===== config.mk =====
export PLATFORM = ihp-sg13g2
export DESIGN_NAME = vga_sync_receiver
export DESIGN_NICKNAME = d
export VERILOG_FILES = /design/src/rtl/vga_sync_receiver.sv
export SDC_FILE = /design/constraint.sdc
export NUM_CORES = 1
export LEC_CHECK = 0
export BUFFER_PORTS_ARGS = -buffer_cell sg13g2_buf_2
export CORE_MARGIN = 24
export CORE_UTILIZATION = 60
export DETAILED_ROUTE_END_ITERATION = 10
export PLACE_DENSITY = 0.87
export SLEW_MARGIN = 15
export SYNTH_ARGS = -nofsm -noshare
export SYNTH_HDL_FRONTEND = slang
export SYNTH_SLANG_ARGS = --single-unit

===== constraint.sdc =====
create_clock -name clk -period 3.33 [get_ports clk]
set_input_delay 0.666 -clock clk [delete_from_list [all_inputs] [get_ports clk]]
set_output_delay 0.666 -clock clk [all_outputs]
set_load 0.05 [all_outputs]

===== src/rtl/vga_sync_receiver.sv =====
// VGA timing monitor: locks to the displayer's hsync/vsync and recovers pixel coordinates, errors and a probe pixel.
// Latency: 3 pix_en cycles from an input sample to the matching counter/coordinate/probe outputs.
// Backpressure: none; pix_en qualifies every sample and all state holds while it is low.
module vga_sync_receiver #(
  parameter int H_ACTIVE = 640,
  parameter int H_FP     = 16,
  parameter int H_SYNC   = 96,
  parameter int H_BP     = 48,
  parameter int V_ACTIVE = 480,
  parameter int V_FP     = 10,
  parameter int V_SYNC   = 2,
  parameter int V_BP     = 33,
  parameter bit SYNC_POL = 1'b0
) (
  input  logic        clk,
  input  logic        reset,
  input  logic        pix_en,
  input  logic        hsync,
  input  logic        vsync,
  input  logic [3:0]  red,
  input  logic [3:0]  green,
  input  logic [3:0]  blue,
  input  logic [9:0]  probe_x,
  input  logic [9:0]  probe_y,
  output logic        locked,
  output logic [9:0]  px_x,
  output logic [9:0]  px_y,
  output logic        px_valid,
  output logic        frame_start,
  output logic [11:0] probe_rgb,
  output logic        probe_valid,
  output logic [7:0]  err_cnt
);

  localparam int H_TOTAL = H_ACTIVE + H_FP + H_SYNC + H_BP;
  localparam int V_TOTAL = V_ACTIVE + V_FP + V_SYNC + V_BP;
  localparam int HS_OFF  = H_SYNC + H_BP;
  localparam int VS_OFF  = V_SYNC + V_BP;

  localparam logic [10:0] H_LAST = 11'(H_TOTAL - 1);
  localparam logic [10:0] H_TMO  = 11'(2 * H_TOTAL);
  localparam logic [10:0] H_LO   = 11'(HS_OFF);
  localparam logic [10:0] H_HI   = 11'(HS_OFF + H_ACTIVE);
  localparam logic [9:0]  V_LAST = 10'(V_TOTAL - 1);
  localparam logic [9:0]  V_LO   = 10'(VS_OFF);
  localparam logic [9:0]  V_HI   = 10'(VS_OFF + V_ACTIVE);
  localparam logic        SYNC_OFF = ~SYNC_POL;

  typedef enum logic [1:0] {SEARCH, MEASURE, LOCKED} state_t;

  state_t      state, state_nxt;
  logic        viol;
  logic        hs_s1, hs_s2, hs_s3;
  logic        vs_s1, vs_s2, vs_s3;
  logic [11:0] rgb_s1, rgb_s2, rgb_s3;
  logic [10:0] h_cnt;
  logic [9:0]  v_cnt;
  logic [9:0]  px_x_hold, px_y_hold;
  logic [9:0]  probe_x_q, probe_y_q;
  logic        hs_edge, vs_edge;
  logic        probe_hit;

  // Input pipeline; stage 3 is both the edge-detect history and the colour aligned with h_cnt/v_cnt.
  always_ff @(posedge clk or negedge reset) begin
    if (!reset) begin
      hs_s1 <= SYNC_OFF; hs_s2 <= SYNC_OFF; hs_s3 <= SYNC_OFF;
      vs_s1 <= SYNC_OFF; vs_s2 <= SYNC_OFF; vs_s3 <= SYNC_OFF;
      rgb_s1 <= '0; rgb_s2 <= '0; rgb_s3 <= '0;
    end else if (pix_en) begin
      hs_s1 <= hsync;  hs_s2 <= hs_s1;  hs_s3 <= hs_s2;
      vs_s1 <= vsync;  vs_s2 <= vs_s1;  vs_s3 <= vs_s2;
      rgb_s1 <= {red, green, blue};
      rgb_s2 <= rgb_s1;
      rgb_s3 <= rgb_s2;
    end
  end

  assign hs_edge = (hs_s2 == SYNC_POL) && (hs_s3 != SYNC_POL);
  assign vs_edge = (vs_s2 == SYNC_POL) && (vs_s3 != SYNC_POL);

  // Pixel and line counters, restarted by sync assertion edges and saturating at full scale.
  always_ff @(posedge clk or negedge reset) begin
    if (!reset) begin
      h_cnt <= '0;
      v_cnt <= '0;
    end else if (pix_en) begin
      if (hs_edge)
        h_cnt <= '0;
      else if (h_cnt != 11'h7FF)
        h_cnt <= h_cnt + 11'd1;
      if (vs_edge)
        v_cnt <= '0;
      else if (hs_edge && v_cnt != 10'h3FF)
        v_cnt <= v_cnt + 10'd1;
    end
  end

  // Lock state register.
  always_ff @(posedge clk or negedge reset) begin
    if (!reset)
      state <= SEARCH;
    else
      state <= state_nxt;
  end

  // Timing checks: vsync check wins over hsync check so a sample yields at most one violation.
  always_comb begin
    state_nxt = state;
    viol      = 1'b0;
    if (pix_en) begin
      if (state == SEARCH) begin
        if (vs_edge)
          state_nxt = MEASURE;
      end else begin
        if (vs_edge && v_cnt != V_LAST)
          viol = 1'b1;
        else if (hs_edge && h_cnt != H_LAST)
          viol = 1'b1;
        else if (!hs_edge && h_cnt >= H_TMO)
          viol = 1'b1;
        if (viol)
          state_nxt = SEARCH;
        else if (vs_edge)
          state_nxt = LOCKED;
      end
    end
  end

  assign locked    = (state == LOCKED);
  assign px_valid  = locked && (h_cnt >= H_LO) && (h_cnt < H_HI) && (v_cnt >= V_LO) && (v_cnt < V_HI);
  assign px_x      = px_valid ? 10'(h_cnt - H_LO) : px_x_hold;
  assign px_y      = px_valid ? (v_cnt - V_LO) : px_y_hold;
  assign probe_hit = pix_en && px_valid && (px_x == probe_x_q) && (px_y == probe_y_q);

  // Frame pulse, per-frame probe snapshot, probe capture, coordinate hold and error counter.
  always_ff @(posedge clk or negedge reset) begin
    if (!reset) begin
      frame_start <= 1'b0;
      probe_x_q   <= '0;
      probe_y_q   <= '0;
      probe_valid <= 1'b0;
      probe_rgb   <= '0;
      px_x_hold   <= '0;
      px_y_hold   <= '0;
      err_cnt     <= '0;
    end else begin
      frame_start <= pix_en && vs_edge && (state_nxt == LOCKED);
      probe_valid <= probe_hit;
      if (pix_en && vs_edge && state_nxt == LOCKED) begin
        probe_x_q <= probe_x;
        probe_y_q <= probe_y;
      end
      if (probe_hit)
        probe_rgb <= rgb_s3;
      if (px_valid) begin
        px_x_hold <= px_x;
        px_y_hold <= px_y;
      end
      if (pix_en && viol && err_cnt != 8'hFF)
        err_cnt <= err_cnt + 8'd1;
    end
  end

endmodule

== Yosys cells after proc, flatten, opt, wreduce, memory -nomap -nowiden ==
Cells that the tools add are included.

* Logic and storage cells: 82
* Bits of input ports: 37
* Output and inout port bits: 44
* Register bits after elaboration: 127

* Reduce and logical (&&, ||, !) cells: 23
* Bitwise operators: 2
* Equality and inequality tests: 9
* Add/sub/neg operators: 5
* Multiplexer cells: 18
* Magnitude comparators: 5

{| class="wikitable"
|+ Operators with widths
! kind !! count
|-
| $mux 10 || 4
|-
| $mux 11 || 2
|-
| $eq 10x10->1 || 2
|-
| $ne 10x10->1 const B || 2
|-
| $logic_and 1x1->1 || 17
|-
| $add 11x1->11 const B || 1
|-
| $ge 11x11->1 const B || 1
|-
| $ge 11x8->1 const B || 1
|-
| $lt 11x10->1 const B || 1
|-
| $ne 11x10->1 const B || 1
|-
| $ne 11x11->1 const B || 1
|-
| $add 10x1->10 const B || 1
|-
| $ge 10x6->1 const B || 1
|-
| $lt 10x10->1 const B || 1
|-
| $mux 2 || 5
|-
| $sub 10x6->10 const B || 1
|-
| $sub 10x8->10 const B || 1
|-
| $add 8x1->8 const B || 1
|-
| $ne 8x8->1 const B || 1
|-
| $mux 1 || 7
|-
| $eq 2x2->1 const B || 2
|-
| $reduce_and 2->1 || 2
|-
| $reduce_bool 2->1 || 2
|-
| $logic_not 2->1 || 1
|-
| 2 further kinds || 3
|}

== Depth between registers and ports, before layout ==
* Depth after elaboration: 14
* Depth in mapped cells: 12
* Gate-level depth less buffers: 8

== Worst setup path before layout ==
No wires, ideal clock.

* Path type: register to output
* Start: register state[1]
* End: output port px_y[1]
* Path slack: 0.908 ns
* Arrival time: 1.756 ns
* Buffers on the path: 2
* Cell stages (with the launch flop): 8
* Cell sequence: dfrbpq_1 inv_1 nor2_1 nand3b_1 nor3_2 buf_1 buf_1 a21oi_1

* Word-level cells in the longest chain between the ends: 6

{| class="wikitable"
|+ RTL lines
! what !! RTL line !! source
|-
| from (decl) || 51 || <nowiki>state_t state, state_nxt;</nowiki>
|-
| from (signal assigned) || 103 || <nowiki>state <= state_nxt;</nowiki>
|-
| $eq 2x2->1 || 129 || <nowiki>assign locked = (state == LOCKED);</nowiki>
|-
| named net locked || 25 || <nowiki>output logic locked,</nowiki>
|-
| $logic_and 1x1->1 (4 in a row) || 130 || <nowiki>assign px_valid = locked && (h_cnt >= H_LO) && (h_cnt < H_HI) && (v_cnt >= V_LO) && (v_cnt < V_HI);</nowiki>
|-
| named net px_valid || 28 || <nowiki>output logic px_valid,</nowiki>
|-
| $mux 10 || 132 || <nowiki>assign px_y = px_valid ? (v_cnt - V_LO) : px_y_hold;</nowiki>
|-
| to (decl) || 27 || <nowiki>output logic [9:0] px_y,</nowiki>
|}

The timed path passes the listed nets, and every way through them passes these cells.

== Final worst setup path ==
* Start: register v_cnt[0]
* End: output port px_x[1]

* Word-level cells in the longest chain between the ends: 4
* Elaborated cells between the ends (all ways): 5

{| class="wikitable"
|+ RTL lines
! what !! RTL line !! source
|-
| from (decl) || 57 || <nowiki>logic [9:0] v_cnt;</nowiki>
|-
| from (signal assigned) || 94 || <nowiki>v_cnt <= v_cnt + 10'd1;</nowiki>
|-
| $ge 10x6->1 || 130 ||
|-
| $logic_and 1x1->1 || 130 ||
|-
| $logic_and 1x1->1 * || 130 ||
|-
| $mux 10 * || 131 || <nowiki>assign px_x = px_valid ? 10'(h_cnt - H_LO) : px_x_hold;</nowiki>
|-
| to (decl) || 26 || <nowiki>output logic [9:0] px_x,</nowiki>
|}

Every way passes the cells marked *; elsewhere a longest branch is shown, timed or not.

==> flow_summary.yaml <==
cts:
  clk_path_buf_depth: 3
  cts_tree: "built"
  clk_pin_slew_ns: 0.04
  cts_resized: 0
  cts_sinks: 127
  numCtsBuffers: 49
  holdBufCountCts: 0
  cts_setup_buffers: 0
  clk_latency_ns: 0.43
  cts_htree_levels: 5
  root_buffer: "buf_4"
finish:
  antenna_cells: 0
  nFillCells: 757
  area_growth_pct: 14.14
  instances_no_fill: 716
  post-route-util_pct: 71.29
  drive_above_1_share_pct: 19.69
  nNetsFinal: 754
worst_hold_path:
  holdPathEnd: "px_y_hold[9]$_DFFE_PN0P_"
  holdCritPathClass: "reg -> reg"
  min_from: "px_y_hold[9]$_DFFE_PN0P_"
  holdPathStages: 1
drt:
  routedWlPerCell_um: 30.67
  first_pass_iters: 5
  drt_iter0_drc: 305
  vias_per_cell: 6.712
  drc: 0
  ant_nets: 0
  drt-total-wl_um: 21960
  vias: 4806
global_routing:
  first_global_vias: 5009
  grt_max_degree: 17
  track_usage_pct: 8.678
  grt_pass1_wl_um: 34320
  grt_overflow_total: 0
  antenna_found_initial: 0
yosys:
  synthTopCellsByArea: "dfrbpq_1 55%, mux2_1 15%, o21ai_1 3.2%"
  yosysSeqAreaShare_pct: 54.85
  netlist-cell-type-count: 37
  synth_cells: 570
  synthesis.nets: 607
  synthTopCellsByCount: "127 x dfrbpq_1, 93 x mux2_1, 40 x o21ai_1"
  avgSynthCellArea_sq_um: 19.90
  yosysTopAreaCellShare_pct: 54.85
  synth_seq_cells: 127
  yosys.area.top_type: "dfrbpq_1"
  ys_warn_count: 1
  synth.cell_area_sq_um: 11340
  yosysMostFrequentCell: "dfrbpq_1"
  ys.flop_type: "dfrbpq_1"
critical_path:
  cp_data_arrival_time_ns: 2.42
  crit_type: "reg -> out"
  slowest_stage: "dfrbpq_1"
  cp.required_ns: 2.66
  critPathTopFamily: "buffers and inverters"
  start_kind: "flip-flop"
  r2r_start: "v_cnt[0]$_DFFE_PN0P_"
  cp-end-kind: "output port"
  worstPathMaxFanout: 8
  reg2reg_slack_ns: 0.73
  cpPeakStageDelay_ns: 0.27
  r2r_end: "probe_rgb[0]$_DFFE_PN0P_"
  path_buf_inv: 3
  ff2ff_path_depth: 9
  path_cells: "a21o_2 > nor3_2 > a22oi_1 > nor3_2 > buf_1 > buf_1 > mux2_1 > buf_2"
floorplan:
  die_h_um: 185.5
  dieArea_sq_um: 34410
  rows: 35
  initial_core_util_pct: 62.46
  io_pins: 81
  fp.dieW_um: 185.5
  core_sq_um: 18160
  tapCellCount: 0
timing:
  finalClockSkew_ns: 0.01087
  fin_tns_setup_ns: 0
  post-route-min-period_ns: 3.086
  holdWs_ns: 0.2806
  rsz0062_at_grt: "no"
  max_freq_mhz: 324.0
  slew_violations: 0
  drv_fanout: 1
  hold_viol_final: 0
  slew_headroom_pct: 79.19
  finalSetupViolCount: 0
  tightest_slew_ns: 0.5218
  min_period_over_period_pct: 92.69
pwr:
  p_per_area_nw_per_um2: 293.6
  clkPwrFrac_pct: 30.2
  switching_share_pct: 19.10
  p_int_mw: 3.075
  p_sw_mw: 0.7262
  pwr-share-seq_pct: 60.4
  p_leak_nw: 420.9
  p_comb_share_pct: 9.4
  peakVddDrop_uv: 2824
  total_power_mw: 3.801
job:
  drv_cap: 0
placed_design:
  portBuffers: 80
  place_hpwl_um: 16540
  finalWeightedCongestion: 0.5132
  placedCellCount: 666
run_status:
  status: "finished with violations"
  violations: "max-fanout violations"
==> placed cells by master, fill, tap and decap left out, types with 4 or more instances in the layout <==
cell	instances
nand4_1	14
nand3b_1	4
o21ai_1	40
mux2_1	93
a221oi_1	6
and2_1	9
nand2_1	25
nand2b_1	17
buf_8	16
nor4_1	7
a21o_1	7
a21oi_1	36
or3_1	4
nor2b_1	19
nor2_1	27
nor3_1	13
xor2_1	9
buf_1	58
buf_4	33
xnor2_1	19
nand3_1	16
inv_1	13
dfrbpq_1	127
buf_2	80
==> how the worst max path moves through the flow <==
stage	startpoint	endpoint	slack [ns]	depth (start not counted)
2_1_floorplan	state[1]$_DFF_PN0_	px_y[1]	0.91	7
3_3_place_gp	v_cnt[0]$_DFFE_PN0P_	px_x[5]	0.85	8
3_5_place_dp	v_cnt[0]$_DFFE_PN0P_	px_x[1]	0.74	8
4_1_cts	v_cnt[0]$_DFFE_PN0P_	px_x[1]	0.26	8
5_1_grt	v_cnt[0]$_DFFE_PN0P_	px_x[1]	0.04	8
6_report	v_cnt[0]$_DFFE_PN0P_	px_x[1]	0.24	8
==> power by group through the flow <==
stage	combinational, mW	sequential [mW]	clock (mW)
6_report	0.356	2.30	1.15
5_1_grt	0.382	2.31	1.23
4_1_cts	0.352	2.29	1.15
3_5_place_dp	0.347	2.31	0
3_3_place_gp	0.336	2.30	0
2_1_floorplan	0.249	2.31	0
==> per-stage QoR <==
| step | setup slack [ns] | instance area, sq um |
|---|---|---|
| 3_3_place_gp | 0.8523 | 12090 |
| 3_5_place_dp | 0.7429 | 12090 |
| 4_1_cts | 0.2571 | 12950 |
| 2_1_floorplan | 0.9076 | 11340 |
| 5_1_grt | 0.03635 | 12950 |
| 6_report | 0.2436 | 12950 |
==> worst register-to-register path: stages (launching register included) <==
cell and delay (ns):
dfrbpq_1 0.27, a21o_2 0.19, nor3_2 0.22, a22oi_1 0.25
nor3_2 0.26, o21ai_1 0.16, or2_1 0.14, a221oi_1 0.44
buf_1 0.32, mux2_1 0.22
==> logic make-up (layout without fill, tap and decap cells) <==
kind of cell              count (synthesis)  count (layout)  share of synthesized area (%)
xor gates and xnor gates                 28              28                          3.583
and+or+nand+nor                         171             171                          14.06
buffers and inverters                    55             201                          4.207
DFF                                     127             127                          54.85
muxes                                    93              93                          14.88
AOI/OAI and AO/OA                        96              96                          8.428
==> per-layer routing <==
metal	track usage, %	up-vias	share of wire (%)	routed length, um
Metal5	0	-	0.11	25
Metal4	0.1441	5	4.1	892
Metal3	12.79	175	41	8956
Metal2	22.96	2226	55	12090
Metal1	-	2400	-	-
==> sequential cells by signal, summed over array words and instances (netlist names), 2 cells and up <==
| name | cells |
|---|---|
| px_y_hold | 10 |
| px_x_hold | 10 |
| h_cnt | 11 |
| state | 2 |
| rgb_s2 | 12 |
| probe_x_q | 10 |
| probe_y_q | 10 |
| probe_rgb | 12 |
| err_cnt | 8 |
| v_cnt | 10 |
| rgb_s1 | 12 |
| rgb_s3 | 12 |
==> final cells by class <==
type | instances | area [sq um] | share of cell area [%]
multi-input combinational | 388 | 4645 | 35.87
clock buffer | 49 | 856.4 | 6.614
inverter | 13 | 72.58 | 0.5605
clock inverter | 1 | 5.443 | 0.04204
sequential | 127 | 6222 | 48.05
timing repair buffer | 138 | 1147 | 8.856
(Power assumes the default switching activity.)
